--- src/rtl/usb_tx.sv ---
// usb_tx: USB transmit line encoder, 4 clk per bit.
// SYNC, LSB-first serialiser, bit stuffing, NRZI and EOP.
package usb_tx_pkg;
  typedef enum logic [1:0] {
    D_SE0 = 2'b00,
    D_K   = 2'b01,
    D_J   = 2'b10
  } d_port_t;
endpackage

module usb_tx
  import usb_tx_pkg::*;
(
  input  logic       clk,
  input  logic       reset,
  input  logic       tx_valid,
  input  logic [7:0] tx_data,
  output logic       tx_ready,
  output d_port_t    d,
  output logic       oe,
  output logic       busy
);

  typedef enum logic [2:0] {
    S_IDLE,
    S_SYNC,
    S_DATA,
    S_EOP_SE0,
    S_EOP_J
  } state_t;

  state_t     r_state, w_state;
  logic [1:0] r_ph,    w_ph;
  logic [6:0] r_sr,    w_sr;
  logic [2:0] r_bcnt,  w_bcnt;
  logic [2:0] r_ones,  w_ones;
  logic       r_stuff, w_stuff;
  d_port_t    r_d,     w_d;
  logic       r_oe,    w_oe;

  logic    w_ser;
  logic    w_wrap;
  logic    w_do_stuff;
  logic    w_fin;
  logic    w_emit;
  logic    w_next_bit;
  d_port_t w_tog;

  assign w_ser      = (r_state == S_SYNC) ||
                      (r_state == S_DATA);
  assign w_wrap     = (r_ph == 2'd3);
  assign w_do_stuff = !r_stuff && (r_ones == 3'd6);
  assign w_fin      = w_ser && w_wrap && !w_do_stuff;
  assign w_tog      = (r_d == D_K) ? D_J : D_K;

  assign tx_ready = w_fin && (r_bcnt == 3'd7);
  assign busy     = (r_state != S_IDLE);
  assign d        = r_d;
  assign oe       = r_oe;

  always_comb begin
    w_state    = r_state;
    w_ph       = r_ph + 2'd1;
    w_sr       = r_sr;
    w_bcnt     = r_bcnt;
    w_ones     = r_ones;
    w_stuff    = r_stuff;
    w_d        = r_d;
    w_oe       = r_oe;
    w_emit     = 1'b0;
    w_next_bit = 1'b0;
    unique case (r_state)
      S_IDLE: begin
        w_ph    = 2'd0;
        w_sr    = 7'b1000000;
        w_bcnt  = 3'd0;
        w_ones  = 3'd0;
        w_stuff = 1'b0;
        w_d     = D_J;
        w_oe    = 1'b0;
        if (tx_valid) begin
          w_state = S_SYNC;
          w_oe    = 1'b1;
          w_d     = D_K;
        end
      end
      S_SYNC, S_DATA: begin
        if (w_wrap) begin
          if (w_do_stuff) begin
            // sr and bcnt hold; the bit is retired after the stuff
            w_stuff = 1'b1;
            w_ones  = 3'd0;
            w_d     = w_tog;
          end else begin
            w_stuff = 1'b0;
            if (r_bcnt == 3'd7) begin
              if (tx_valid) begin
                w_state    = S_DATA;
                w_sr       = tx_data[7:1];
                w_bcnt     = 3'd0;
                w_emit     = 1'b1;
                w_next_bit = tx_data[0];
              end else begin
                w_state = S_EOP_SE0;
                w_bcnt  = 3'd0;
                w_d     = D_SE0;
              end
            end else begin
              w_sr       = {1'b0, r_sr[6:1]};
              w_bcnt     = r_bcnt + 3'd1;
              w_emit     = 1'b1;
              w_next_bit = r_sr[0];
            end
          end
        end
      end
      S_EOP_SE0: begin
        w_d = D_SE0;
        if (w_wrap) begin
          if (r_bcnt[0]) begin
            w_state = S_EOP_J;
            w_d     = D_J;
          end else begin
            w_bcnt = 3'd1;
          end
        end
      end
      S_EOP_J: begin
        w_d = D_J;
        if (w_wrap) begin
          w_state = S_IDLE;
          w_ph    = 2'd0;
          w_oe    = 1'b0;
        end
      end
      default: begin
        w_state = S_IDLE;
      end
    endcase
    if (w_emit) begin
      if (w_next_bit) begin
        w_ones = r_ones + 3'd1;
      end else begin
        w_ones = 3'd0;
        w_d    = w_tog;
      end
    end
  end

  always_ff @(posedge clk or negedge reset) begin
    if (!reset) begin
      r_state <= S_IDLE;
      r_ph    <= 2'd0;
      r_sr    <= 7'd0;
      r_bcnt  <= 3'd0;
      r_ones  <= 3'd0;
      r_stuff <= 1'b0;
      r_d     <= D_J;
      r_oe    <= 1'b0;
    end else begin
      r_state <= w_state;
      r_ph    <= w_ph;
      r_sr    <= w_sr;
      r_bcnt  <= w_bcnt;
      r_ones  <= w_ones;
      r_stuff <= w_stuff;
      r_d     <= w_d;
      r_oe    <= w_oe;
    end
  end

endmodule

--- config.mk ---
export PLATFORM = ihp-sg13g2
export DESIGN_NAME = usb_tx
export DESIGN_NICKNAME = d
export VERILOG_FILES = /design/src/rtl/usb_tx.sv
export SDC_FILE = /design/constraint.sdc
export NUM_CORES = 1
export LEC_CHECK = 0
export ABC_AREA = 1
export BUFFER_PORTS_ARGS = -buffer_cell sg13g2_buf_2
export CORE_ASPECT_RATIO = 1.1
export CORE_MARGIN = 24
export CORE_UTILIZATION = 55
export DETAILED_ROUTE_END_ITERATION = 8
export PLACE_DENSITY = 0.82
export SYNTH_ARGS = -nofsm -noshare
export SYNTH_HDL_FRONTEND = slang
export SYNTH_SLANG_ARGS = --single-unit
--- constraint.sdc ---
create_clock -name clk -period 2.45 [get_ports clk]
set_input_delay 0.3675 -clock clk [delete_from_list [all_inputs] [get_ports clk]]
set_output_delay 0.3675 -clock clk [all_outputs]
set_load 0.02 [all_outputs]
--- ihp-sg13g2_excerpts/config.mk ---
# From ihp-sg13g2/config.mk (excerpt)
# The design's config.mk overrides what is set with ?=.
export DONT_USE_CELLS += \
sg13g2_lgcp_1 \
sg13g2_sighold \
sg13g2_slgcp_1 \
sg13g2_dfrbp_2
export IO_PLACER_V ?= Metal2
export IO_PLACER_H ?= Metal3
export CORE_MARGIN ?= 17.5
export PLACE_DENSITY ?= 0.65
export MIN_ROUTING_LAYER    ?= Metal2
export MAX_ROUTING_LAYER    ?= Metal5
--- ihp-sg13g2_excerpts/tech.lef ---
# From ihp-sg13g2/lef/sg13g2_tech.lef (excerpt)
LAYER Metal2
  TYPE ROUTING ;
  DIRECTION VERTICAL ;
  PITCH 0.48 ;
  WIDTH 0.20 ;
END Metal2
LAYER Metal3
  TYPE ROUTING ;
  DIRECTION HORIZONTAL ;
  PITCH 0.42 ;
  WIDTH 0.20 ;
END Metal3
LAYER Metal4
  TYPE ROUTING ;
  DIRECTION VERTICAL ;
  PITCH 0.48 ;
  WIDTH 0.20 ;
END Metal4
LAYER Metal5
  TYPE ROUTING ;
  DIRECTION HORIZONTAL ;
  PITCH 0.42 ;
  WIDTH 0.20 ;
END Metal5
# From ihp-sg13g2/lef/sg13g2_stdcell.lef (excerpt)
SITE CoreSite
  CLASS CORE ;
  SIZE 0.48 BY 3.78 ;
END CoreSite
--- ihp-sg13g2_excerpts/setRC.tcl ---
# From ihp-sg13g2/setRC.tcl (excerpt)
# kohm/um and pF/um, for estimates until the routed wires are extracted.
set_layer_rc -layer Metal2 -resistance 2.53519E-03 -capacitance 1.69121E-04
set_layer_rc -layer Metal3 -resistance 1.54329E-03 -capacitance 1.82832E-04
set_layer_rc -layer Metal4 -resistance 6.31424E-04 -capacitance 1.66454E-04
set_layer_rc -layer Metal5 -resistance 6.84051E-04 -capacitance 8.57431E-05
set_wire_rc -signal -resistance 2.07259E-03 -capacitance 1.73072E-04
set_wire_rc -clock -resistance 2.48603E-03 -capacitance 1.44812E-04
--- ihp-sg13g2_excerpts/cells.lib ---
/* Parts of the Liberty data used for synthesis and timing (excerpt, values as in the source). It
   holds, for a selection of cell families, the type with the most total area after synthesis (run
   1). It also covers part of the worst setup path after synthesis (run 1). Delay tables are given
   for some arcs of that path, cut to the rows and columns near its slews and loads. Everything else
   is left out. */
/* ihp-sg13g2/lib/sg13g2_stdcell_typ_1p20V_25C.lib */
library (sg13g2_stdcell_typ_1p20V_25C) {
  delay_model : table_lookup;
  capacitive_load_unit (1,pf);
  leakage_power_unit : "1pW";
  time_unit : "1ns";
  voltage_unit : "1V";
  nom_temperature : 25;
  nom_voltage : 1.2;
  operating_conditions (sg13g2_stdcell_typ_1p20V_25C) {
    process : 1;
    temperature : 25;
    voltage : 1.2;
  }
  lu_table_template (TIMING_DELAY_7x7ds1) {
    variable_1 : input_net_transition;
    variable_2 : total_output_net_capacitance;
  }
  cell (sg13g2_dfrbpq_1) {
    area : 48.9888;
    cell_leakage_power : 510.516;
    pin (Q) {
      direction : "output";
      function : "IQ";
      timing () {
        related_pin : "CLK";
        timing_sense : non_unate;
        timing_type : rising_edge;
        cell_fall (TIMING_DELAY_7x7ds1) {
          index_1 ("0.0186, 0.0966, 0.174");
          index_2 ("0.001, 0.0234");
          values ( \
            "0.154285, 0.209118", \
            "0.191894, 0.246853", \
            "0.217177, 0.272107" \
          );
        }
      }
    }
    pin (CLK) {
      direction : "input";
      capacitance : 0.00276968;
      rise_capacitance : 0.00296935;
      fall_capacitance : 0.00253673;
    }
    pin (D) {
      direction : "input";
      capacitance : 0.00141962;
      rise_capacitance : 0.00140953;
      fall_capacitance : 0.00142972;
    }
    pin (RESET_B) {
      direction : "input";
      capacitance : 0.00508666;
      rise_capacitance : 0.00509659;
      fall_capacitance : 0.00507838;
    }
    ff (IQ,IQN) {
      clear : "RESET_B'";
      clocked_on : "CLK";
      next_state : "D";
    }
  }
  cell (sg13g2_inv_2) {
    area : 7.2576;
    pin (Y) {
      direction : "output";
      function : "!(A)";
      timing () {
        related_pin : "A";
        timing_sense : negative_unate;
        timing_type : combinational;
        cell_rise (TIMING_DELAY_7x7ds1) {
          index_1 ("0.0186, 0.0966");
          index_2 ("0.001, 0.0468");
          values ( \
            "0.0178818, 0.0843021", \
            "0.0336635, 0.126716" \
          );
        }
      }
    }
    pin (A) {
      direction : "input";
      capacitance : 0.00567488;
      rise_capacitance : 0.0057764;
      fall_capacitance : 0.00557335;
    }
  }
  cell (sg13g2_nand2_1) {
    area : 7.2576;
    cell_leakage_power : 81.2456;
    pin (Y) {
      direction : "output";
      function : "!(A*B)";
      timing () {
        related_pin : "A";
        timing_sense : negative_unate;
        timing_type : combinational;
        cell_fall (TIMING_DELAY_7x7ds1) {
          index_1 ("0.0966, 0.174, 0.3294");
          index_2 ("0.001, 0.0234");
          values ( \
            "0.0529312, 0.165599", \
            "0.0657727, 0.201198", \
            "0.083334, 0.257155" \
          );
        }
      }
    }
    pin (A) {
      direction : "input";
      capacitance : 0.00288593;
      rise_capacitance : 0.00292764;
      fall_capacitance : 0.00284422;
    }
    pin (B) {
      direction : "input";
      capacitance : 0.00297812;
      rise_capacitance : 0.00309603;
      fall_capacitance : 0.0028602;
    }
  }
  cell (sg13g2_nor2_1) {
    area : 7.2576;
    cell_leakage_power : 82.9235;
    pin (Y) {
      direction : "output";
      function : "!(A+B)";
    }
    pin (A) {
      direction : "input";
      capacitance : 0.00304068;
      rise_capacitance : 0.00301218;
      fall_capacitance : 0.00306918;
    }
    pin (B) {
      direction : "input";
      capacitance : 0.00291906;
      rise_capacitance : 0.00299277;
      fall_capacitance : 0.00284534;
    }
  }
  cell (sg13g2_nor3_2) {
    area : 16.3296;
    pin (Y) {
      direction : "output";
      function : "!(A+B+C)";
      timing () {
        related_pin : "C";
        timing_sense : negative_unate;
        timing_type : combinational;
        cell_rise (TIMING_DELAY_7x7ds1) {
          index_1 ("0.0186, 0.0966");
          index_2 ("0.001, 0.0468, 0.078");
          values ( \
            "0.0462979, 0.253526, 0.390759", \
            "0.0695274, 0.282839, 0.420789" \
          );
        }
      }
    }
    pin (A) {
      direction : "input";
      capacitance : 0.00575969;
      rise_capacitance : 0.00569391;
      fall_capacitance : 0.00582547;
    }
    pin (B) {
      direction : "input";
      capacitance : 0.0057518;
      rise_capacitance : 0.00575015;
      fall_capacitance : 0.00575344;
    }
    pin (C) {
      direction : "input";
      capacitance : 0.00557185;
      rise_capacitance : 0.00574315;
      fall_capacitance : 0.00540054;
    }
  }
  cell (sg13g2_o21ai_1) {
    area : 9.072;
    cell_leakage_power : 126.64;
    pin (Y) {
      direction : "output";
      function : "!((A1+A2)*B1)";
    }
    pin (A1) {
      direction : "input";
      capacitance : 0.00337155;
      rise_capacitance : 0.00346418;
      fall_capacitance : 0.00327892;
    }
    pin (A2) {
      direction : "input";
      capacitance : 0.0033406;
      rise_capacitance : 0.00352754;
      fall_capacitance : 0.00315366;
    }
    pin (B1) {
      direction : "input";
      capacitance : 0.00320963;
      rise_capacitance : 0.00329962;
      fall_capacitance : 0.00311964;
    }
  }
}
# After elaboration in Yosys (flattened, before gate mapping)
# Index checks and enable logic that the tools add are counted.
[word_totals] ff_bits=22
[classes] mux=53 eq_ne=19 n_reduce_logical=21 n_addsub=3
[ops] op="two-way mux 3 bit" count=16
[ops] op="two-way mux 7 bit" count=4
[ops] op="two-way mux 2 bit" count=11
[ops] op="!= test 2 bit, second input constant" count=8
[ops] op="two-way mux 1 bit" count=14
[ops] op="case mux 7 bit (2 select lines)" count=1
[ops] op="case mux 3 bit (4 select lines)" count=1
[ops] op="equality test 3 bit, second input constant" count=3
[ops] op="!= test 3 bit, second input constant" count=3
[ops] op="case mux 3 bit (3 select lines)" count=1
[ops] op="nonzero test 3 bit" count=3
[ops] op="case mux 2 bit (4 select lines)" count=1
[ops] op="AND reduction 4 bit" count=2
[ops] op="AND reduction 7 bit" count=1
[ops] op="adder 3 x 1 -> 3 bit, second input constant" count=2
[ops] op="equality test 3 x 2 -> 1 bit, second input constant" count=2
[ops] op="case mux 3 bit (2 select lines)" count=1
[ops] op="AND reduction 5 bit" count=1
[ops] op="logical AND 1 bit" count=4
[ops] op="case mux 1 bit (2 select lines)" count=2
[ops] op="case mux 2 bit (2 select lines)" count=1
[ops] op="AND reduction 2 bit" count=2
[ops] op="nonzero test 2 bit" count=2
[ops] op="equality test 3 x 1 -> 1 bit, second input constant" count=1
[ops] op="8 further kinds" count=9

# Logic depth before layout (Yosys ltp)
# Gate-level depths: netlist (run 1).
[depth] word_depth=7 depth_mapped=10

# Worst setup path before layout (run 1)
# No wires, ideal clock.
[synth_timing] kind="reg-to-output" startpoint="register r_state[2]" endpoint="output port tx_ready" path_slack_ns=1.395 t_arrival_ns=0.688 stages_incl_launch_ff=6 path_cell_list="dfrbpq_1 -> inv_2 -> nand2_2 -> nor3_2 -> nand2_1 -> nor2_1"
[synth_between] elab_chain_cells=5 word_cells_on_any_way=6 classes_between="eq/ne (2); reduce/logical (4)"
[synth_lines] item="from (decl)" line_no="32" rtl="state_t r_state, w_state;"
[synth_lines] item="from (signal assigned)" line_no="161" rtl="r_state <= w_state;"
[synth_lines] item="equality test 3 x 1 -> 1 bit or equality test 3 x 2 -> 1 bit (tied branches)" line_no="49, 50"
[synth_lines] item="logical OR 1 bit (*)" line_no="49" rtl="assign w_ser = (r_state == S_SYNC) ||"
[synth_lines] item="logical AND 1 bit (*) (2 in a row)" line_no="53" rtl="assign w_fin = w_ser && w_wrap && !w_do_stuff;"
[synth_lines] item="logical AND 1 bit (*)" line_no="56" rtl="assign tx_ready = w_fin && (r_bcnt == 3'd7);"
[synth_lines] item="to (decl)" line_no="18" rtl="output logic tx_ready,"
# Every way passes the cells marked *; elsewhere a longest branch is shown, timed or not.

# Worst setup path in the final report (run 1)
# Ends and elaborated chain as after synthesis.

# Cells and area after synthesis (run 1), for the excerpt's cell types
[synth_cell_usage] cell_type="dfrbpq_1" count=22 total_area_um2=1077.8
[synth_cell_usage] cell_type="nand2_1" count=41 total_area_um2=297.6
[synth_cell_usage] cell_type="o21ai_1" count=15 total_area_um2=136.1
[synth_cell_usage] cell_type="nor2_1" count=14 total_area_um2=101.6
[synth_cell_usage] cell_type="nor3_2" count=2 total_area_um2=32.7
[synth_cell_usage] cell_type="inv_2" count=3 total_area_um2=21.8
[synth_cell_usage] cell_type="other types (16)" count=83 total_area_um2=805.6
[synth_cell_usage] cell_type="all cells" count=180 total_area_um2=2473.0

# Cell delays on the worst setup path before layout (run 1)
# No wires, ideal clock.
[synth_path_start] kind="reg-to-output" launch_clk_at_ns=0.0000
[synth_arcs] cell_type="dfrbpq_1" pins="CLK->Q" edges="rise->fall" in_slew_ns=0.0000 load_cap_pF=0.0208 arc_delay_ns=0.1939 out_arrival_ns=0.1939
[synth_arcs] cell_type="inv_2" pins="A->Y" edges="fall->rise" in_slew_ns=0.0714 load_cap_pF=0.0119 arc_delay_ns=0.0487 out_arrival_ns=0.2426
[synth_arcs] cell_type="nand2_2" pins="B->Y" edges="rise->fall" in_slew_ns=0.0408 load_cap_pF=0.0195 arc_delay_ns=0.0821 out_arrival_ns=0.3246
[synth_arcs] cell_type="nor3_2" pins="C->Y" edges="fall->rise" in_slew_ns=0.0736 load_cap_pF=0.0090 arc_delay_ns=0.0994 out_arrival_ns=0.4240
[synth_arcs] cell_type="nand2_1" pins="A->Y" edges="rise->fall" in_slew_ns=0.0994 load_cap_pF=0.0087 arc_delay_ns=0.0925 out_arrival_ns=0.5166
[synth_arcs] cell_type="nor2_1" pins="B->Y" edges="fall->rise" in_slew_ns=0.0735 load_cap_pF=0.0200 arc_delay_ns=0.1713 out_arrival_ns=0.6879
[synth_path_end] t_arrival_ns=0.6879 t_required_ns=2.0825 path_slack_ns=1.3946

==> results of run 1 <==
[power breakdown]
group	internal, mW	switching, mW
logic	0.193	0.355
clock network	0.0433	0.0758
registers	0.676	0.0632
total	0.912	0.494
[final timing paths]
kind / end / slack, ps
worst max-delay path: tx_ready / 1030
max in group asynchronous: d[1] / 1730
worst min register to register: r_ph[0] / 290
min in group asynchronous: r_sr[2] / 410
worst max register to register: r_sr[2] / 1130
worst min-delay path: r_ph[0] / 290
[area by class of cell]
cell class,instances,area (um^2)
flip-flops and latches,22,1078
multi-input cells,135,1196
fillers,234,1484
repair buffers,21,179.6
clock buffers,5,45.36
inverters,19,108.9
clock inverters,2,10.89
[placed cells by master (no fill, tap or decap), drive strengths merged]
master  count
nand2b     13
nand2      51
buf        26
xor2        1
o21ai      15
dfrbpq     22
xnor2       2
nor2       19
nor2b       2
nand3      17
inv        21
a21oi       9
nand3b      2
nor3        4
[state kept, by name, summed over array words and instances (netlist names)]
register,count
d,2
oe,1
r_bcnt,3
r_ones,3
r_ph,2
r_sr,7
r_state,3
r_stuff,1
[layer usage]
metal / share of wire / track usage
Metal5: 0.00024 / 0
Metal4: 0.054 / 0.001429
Metal3: 0.47 / 0.07825
Metal2: 0.48 / 0.1118
[through the flow]
stage / cell area, um^2 / std cells / setup WS (ps)
4_1_cts: 2618 / 204 / 1040
5_1_grt: 2618 / 204 / 915.9
3_5_place_dp: 2562 / 197 / 1114
3_3_place_gp: 2562 / 197 / 1166
2_1_floorplan: 2473 / 180 / 1395
6_report: 2618 / 204 / 1031
[kinds of logic after synthesis]
family          after synthesis  synth area share
simple gates                108            0.3756
compound gates               24           0.09024
buf+inv                      23           0.08070
flops                        22            0.4358
xor+xnor                      3           0.01761
[critical path, cell delays in order, from the launching register on]
cell and delay, ps:
dfrbpq_1 250, inv_2 60, nand2_2 90, nor3_2 130, nand2_1 120, nor2_1 90
buf_2 120
==> results.cfg, run 1 <==
[run_status]
status = complete, no violations

[worst_hold_path]
worstHoldPathType = reg2reg
whs_path_depth = 1
hp-start = r_ph[0]

[detailed_routing]
drcViolationCount = 0
wl_metal3_um = 1940
drt_iter0_markers = 92
dr_wl_metal4_um = 223
wl_metal2_um = 2002
dr.pass1.iters = 4
avgViaCountPerCell = 5.912
wl_um = 4167
wire_per_inst_um = 20.43
dr_total_vias = 1206
antenna_left = 0

[cts]
cts_buffers = 5
cts_tree = built
clock-sinks = 22
htreeDepth = 2
ctsLongestPathBuffers = 2
postCtsSetupRepairBufs = 0
clk-insertion-delay-late_ps = 200
cts_resized = 0
cts_root_buf = buf_2
clk_pin_slew_ps = 60
hold_buffers = 0

[cells_and_area]
antenna_cells = 0
syn2layout_area_growth_pct = 5.869
nets = 215
post-route-util = 0.6382
drive_above_1_share = 0.2010

[logic_synthesis]
synth_cell_types = 22
synthesis.area_um2 = 2473
synth_area_per_cell_um2 = 13.74
ys_ff_latch = 22
ys_top_cells_by_area = dfrbpq_1 44%, nand2_1 12%, nand3_1 6.2%, o21ai_1 5.5%, nand2b_1 4.8%
synth_top_cell_by_area = dfrbpq_1
ys_warn_count = 1
postSynthNetCount = 191
ys_seq_area_frac = 0.4358
synth.top_cell.area_share = 0.4358
yosysMostFrequentCell = nand2_1
netlist_top_cells_count = 41 x nand2_1, 22 x dfrbpq_1, 17 x nand3_1
synth_cells = 180
synth_flop_cell = dfrbpq_1

[timing]
drv_fanout = 0
rsz0062_at_grt = false
skew_ps = 7.946
fin_crit_ps = 1419
worstMarginPinSlew_ps = 279.1
period_share = 0.5794
whs_ps = 291.6
clock.fmax_mhz = 704.5
fin_setup_tns_ps = 0
slew_headroom = 0.8887
finalSetupViolations = 0
drv_slew = 0
finalHoldViolCount = 0

[job]
cap_violations = 0

[global_route]
grt_antenna_before_repair = 0
grt_use_total = 0.04694
grt_max_degree = 9
grt_pass1_wl_um = 6796
grt_overflow_total = 0
grt_pass1_vias = 1198

[power_and_ir_drop]
powerDensity_nw_per_um2 = 536.9
cellLeakagePower_nw = 100.6
vdd_ir_drop_max_uv = 3598
p_total_mw = 1.406

[floorplanning]
core_um2 = 4102
io_pins = 16
taps = 0
die_h_um = 118.3
die_w_um = 111.9
rows = 17
initial_core_util = 0.6028
die-area_um2 = 13240

[worst_setup_path]
r2r-start = r_state[2]
crit_type = reg2out
critPathLaunch = r_state[2]
ff2ff_path_depth = 9
critPathArrivalTime_ps = 1050
start_kind = flip-flop
cp.required_ps = 2080
cp-end-kind = output pin
worst-path-max-fanout = 6

[place]
gp_congestion = 0.4952
io_buffers = 15
dp_hpwl_um = 3194
Power figures use the tool's default switching activity.
==> inputs of run 2 (changes only) <==
Settings changed: CORE_UTILIZATION 55 to 53.
Clock period 2.45 ns to 1.24 ns, I/O delays scaled along.
==> results.cfg, run 2 (synthesis results as in run 1) <==
[power_and_ir_drop]
clock_power_share = 0.080
share_comb_of_total_power = 0.420
pwr-share-seq = 0.500
p_sw_mw = 1.047
cellLeakagePower_nw = 116.4
vdd_ir_drop_max_uv = 13230
swShare = 0.3557
p_total_mw = 2.943
powerDensity_nw_per_um2 = 1062
p_int_mw = 1.896

[cts]
cts_tree = built
clock-sinks = 22
cts_root_buf = buf_2
clk_pin_slew_ps = 70
clk-insertion-delay-late_ps = 200
hold_buffers = 0
ctsLongestPathBuffers = 2
cts_buffers = 5
htreeDepth = 2

[cells_and_area]
drive_above_1_share = 0.2385
largest_reg_flops = 7
top_register = r_sr
nets = 229
post-route-util = 0.6288
mostFrequentLayoutCells = 38 x nand2_1, 20 x buf_2, 18 x inv_1, 18 x dfrbpq_1, 18 x buf_1
syn2layout_area_growth_pct = 12.11
antenna_cells = 0
mostFrequentLayoutCell = nand2_1

[global_route]
busiest_layer = Metal2
grt_antenna_before_repair = 0
grt_pass1_vias = 1172
grt.metal3_usage = 0.07389
grt_pass1_wl_um = 6912
grt_use_total = 0.04773
grt_max_degree = 9
grtUsagemetal4 = 0.002483
metal2_usage = 0.1199
grt_overflow_total = 0

[floorplanning]
initial_core_util = 0.5609
die_w_um = 113.1
rows = 18
die_h_um = 119.6
io_pins = 16
die-area_um2 = 13530
taps = 0
core_um2 = 4409

[detailed_routing]
dr_total_vias = 1260
wire_per_inst_um = 20.56
antenna_left = 0
drcViolationCount = 0
drt_iter0_markers = 60
wl_um = 4483
dr.pass1.iters = 5
avgViaCountPerCell = 5.780

[worst_setup_path]
crit_type = reg2out
r2r_slack_ps = 120
cp.required_ps = 1050
critPathArrivalTime_ps = 990
cp-end-kind = output pin
start_kind = flip-flop
worst-path-max-fanout = 4

[timing]
slew_headroom = 0.9177
skew_ps = 4.104
fin_setup_tns_ps = 0
fin_crit_ps = 1180
finalSetupViolations = 0
period_share = 0.9515
clock.fmax_mhz = 847.5
drv_slew = 0
whs_ps = 182.2
fin_ws_ps = 60.13
worstMarginPinSlew_ps = 206.3
drv_fanout = 0
finalHoldViolCount = 0
rsz0062_at_grt = true

[place]
io_buffers = 15
gp_congestion = 0.4992
dp_hpwl_um = 3367
pre_cts_ws_ps = 127.7

[job]
cap_violations = 0

[worst_hold_path]
worstHoldPathType = in2async

[run_status]
status = complete, no violations
run 2: timing repair:
| action | in CTS | in global routing |
|---|---|---|
| resized for setup | 1 | 12 |
| endpoints found under the setup margin | 1 | 9 |
| setup buffers | 1 | 10 |
| pin swaps | 1 | 7 |
run 2: cell type report:
class	instances	area, um^2
fill	240	1637
multi-input combinational	135	1214
sequential	22	1085
timing repair buffer	35	304.8
inverter	19	112.5
clock buffer	5	45.36
clock inverter	2	10.89
run 2: path summary, 6_finish.rpt:
kind / from / end / cells after the start
worst min-delay path: reset / r_sr[6] / 1
worst max-delay path: r_state[0] / tx_ready / 6
worst min register to register: r_ph[0] / r_ph[0] / 1
worst max register to register: r_state[0] / r_sr[4] / 7
max in group asynchronous: reset / oe / 2
min in group clk: tx_valid / oe / 3
run 2: metrics by stage:
step / instance area [um^2] / std cells
after floorplan: 2473 / 180
after global placement: 2586 / 200
after detailed placement: 2586 / 200
after CTS: 2653 / 208
after global routing: 2772 / 218
final: 2772 / 218
run 2: worst max-delay path, stage by stage, from the launching register on:
cell	delay, ps
dfrbpq_2	210
nand2_2	50
nand2_2	90
nor3_2	170
nand2_2	110
nor2_2	80
buf_8	90
run 2: power by group through the flow:
stage,logic [mW],registers [mW],clock network [mW]
after detailed placement,1.11,1.48,0
after CTS,1.12,1.46,0.248
after global placement,1.06,1.47,0
final,1.24,1.47,0.234
after floorplan,0.983,1.46,0
after global routing,1.38,1.49,0.279
run 2: routing by layer:
layer / up-vias / routed length (um)
Metal5: - / 12
Metal4: 2 / 312
Metal2: 547 / 2275
Metal1: 664 / -
Metal3: 47 / 1882
==> inputs of run 3 (changes only) <==
Settings changed: CORE_UTILIZATION 53 to 29, PLACE_DENSITY 0.82 to 0.5.
Clock period 1.24 ns to 1.2 ns, I/O delays scaled along.
==> results.cfg, run 3 (synthesis results as in run 1) <==
[worst_setup_path]
r2r-end = r_sr[6]
cp.required_ps = 1020
worst-path-max-fanout = 4
cp-end-kind = output pin
cp_cell_sequence = nand2_2 -> nand2_2 -> nor3_2 -> nand2_2 -> nor2_2 -> buf_8
cpMostUsedCell = nand2_2
start_kind = flip-flop
cp_slowest_stage_delay_ps = 210
critPathArrivalTime_ps = 930
ff2ff_path_depth = 9
critPathLaunch = r_state[0]
cp_slowest_cell = dfrbpq_1
r2r_slack_ps = 100
r2r-start = r_state[0]
crit_type = reg2out

[global_route]
grt_max_degree = 9
grt_use_total = 0.03277
grt_pass1_vias = 1308
grt_overflow_total = 0
grt_antenna_before_repair = 0
grt_pass1_wl_um = 7308

[detailed_routing]
drt_iter0_markers = 104
avgViaCountPerCell = 5.509
drcViolationCount = 0
dr_total_vias = 1201
dr.pass1.iters = 4
wire_per_inst_um = 20.22
antenna_left = 0
wl_um = 4409

[floorplanning]
io_pins = 16
die_w_um = 136.0
initial_core_util = 0.3103
taps = 0
core_um2 = 7969
rows = 24
die_h_um = 144.9
die-area_um2 = 19710

[cts]
cts_root_buf = buf_4
cts_tree = built
clk_pin_slew_ps = 50
cts_buffers = 5
htreeDepth = 2
hold_buffers = 0
clk-insertion-delay-late_ps = 190
clock-sinks = 22
ctsLongestPathBuffers = 2

[timing]
drv_slew = 0
finalSetupViolations = 0
rsz0062_at_grt = true
worstMarginPinSlew_ps = 221.5
clock.fmax_mhz = 900.9
slew_headroom = 0.9117
skew_ps = 8.199
fin_setup_tns_ps = 0
finalHoldViolCount = 0
drv_fanout = 0
period_share = 0.9250
fin_crit_ps = 1110
whs_ps = 211.4

[place]
dpl-instance-area_um2 = 2609
io_buffers = 15
dp_hpwl_um = 3446
gp_congestion = 0.4456

[cells_and_area]
mostFrequentLayoutCell = nand2_1
fillers = 561
syn2layout_area_growth_pct = 12.84
multi_input_area_um2 = 1214
top_register = r_sr
seqCellArea_um2 = 1080
mostFrequentLayoutCells = 38 x nand2_1, 21 x dfrbpq_1, 18 x inv_1, 18 x buf_1, 17 x nand3_1
antenna_cells = 0
drive_above_1_share = 0.2248
nets = 229
largest_reg_flops = 7
post-route-cell-area_um2 = 2791

[worst_hold_path]
hp-start = tx_data[7]
worstHoldPathType = in2reg
holdPathEnd = r_sr[6]
whs_path_depth = 3

[power_and_ir_drop]
p_int_mw = 2.019
vdd_ir_drop_max_uv = 5930
cellLeakagePower_nw = 327.9
share_comb_of_total_power = 0.401
powerDensity_nw_per_um2 = 1098
pwr-share-seq = 0.491
swShare = 0.3410
clock_power_share = 0.108
p_sw_mw = 1.045

[job]
cap_violations = 0

[run_status]
status = complete, no violations
-- run 3: cell types whose count changed in the layout (fill, tap and decap cells not counted) --
cell	change
inv_4	-1
buf_4	+5
dfrbpq_2	-3
inv_2	+1
buf_2	-5
dfrbpq_1	+3
-- run 3: layer usage --
layer   routed length (um)  GRT usage  share of wire
Metal2                2258    0.07249           0.51
Metal3                2107    0.05950           0.48
Metal4                  42          0         0.0095
Metal5                   0          0              0
-- run 3: metrics by stage --
step	power (mW)	util	setup WS (ps)	std cells
2_1_floorplan	2.529	-	163.1	180
3_3_place_gp	2.676	0.3274	134.4	203
3_5_place_dp	2.681	0.3274	95.19	203
4_1_cts	3.034	0.3406	6.983	213
5_1_grt	3.320	0.3502	1.337	218
6_report	3.064	0.3502	90.05	218
-- run 3: area by class of cell --
cell class,count,share of cell area
clock inverters,2,0.003901
multi-input cells,135,0.4350
inverters,19,0.03901
repair buffers,35,0.1092
flip-flops and latches,22,0.3869
clock buffers,5,0.02601
-- run 3: worst max-delay path, delay by kind of cell, from the launching register on --
| family | cells | cell delay, ps |
|---|---|---|
| buffers and inverters | 1 | 90 |
| DFF | 1 | 210 |
| and+or+nand+nor | 5 | 430 |
-- run 3: power groups by stage --
stage | clock network (mW) | registers, mW | logic, mW
after floorplan | 0 | 1.51 | 1.02
after global placement | 0 | 1.51 | 1.16
after detailed placement | 0 | 1.52 | 1.17
after CTS | 0.346 | 1.50 | 1.19
after global routing | 0.373 | 1.53 | 1.42
final | 0.330 | 1.50 | 1.23
-- run 3: timing repair --
action | in CTS | in global routing
setup endpoints to repair | 1 | 13
gates resized for setup | 0 | 8
setup buffers | 3 | 5
pin swaps | 1 | 5
-- run 3: worst max path at each step --
stage | endpoint | slack (ps)
floorplan | r_sr[3] | 160
CTS | tx_ready | 7
global placement | r_bcnt[1] | 130
global route | r_sr[3] | 1
detailed placement | r_sr[6] | 100
finish | tx_ready | 90
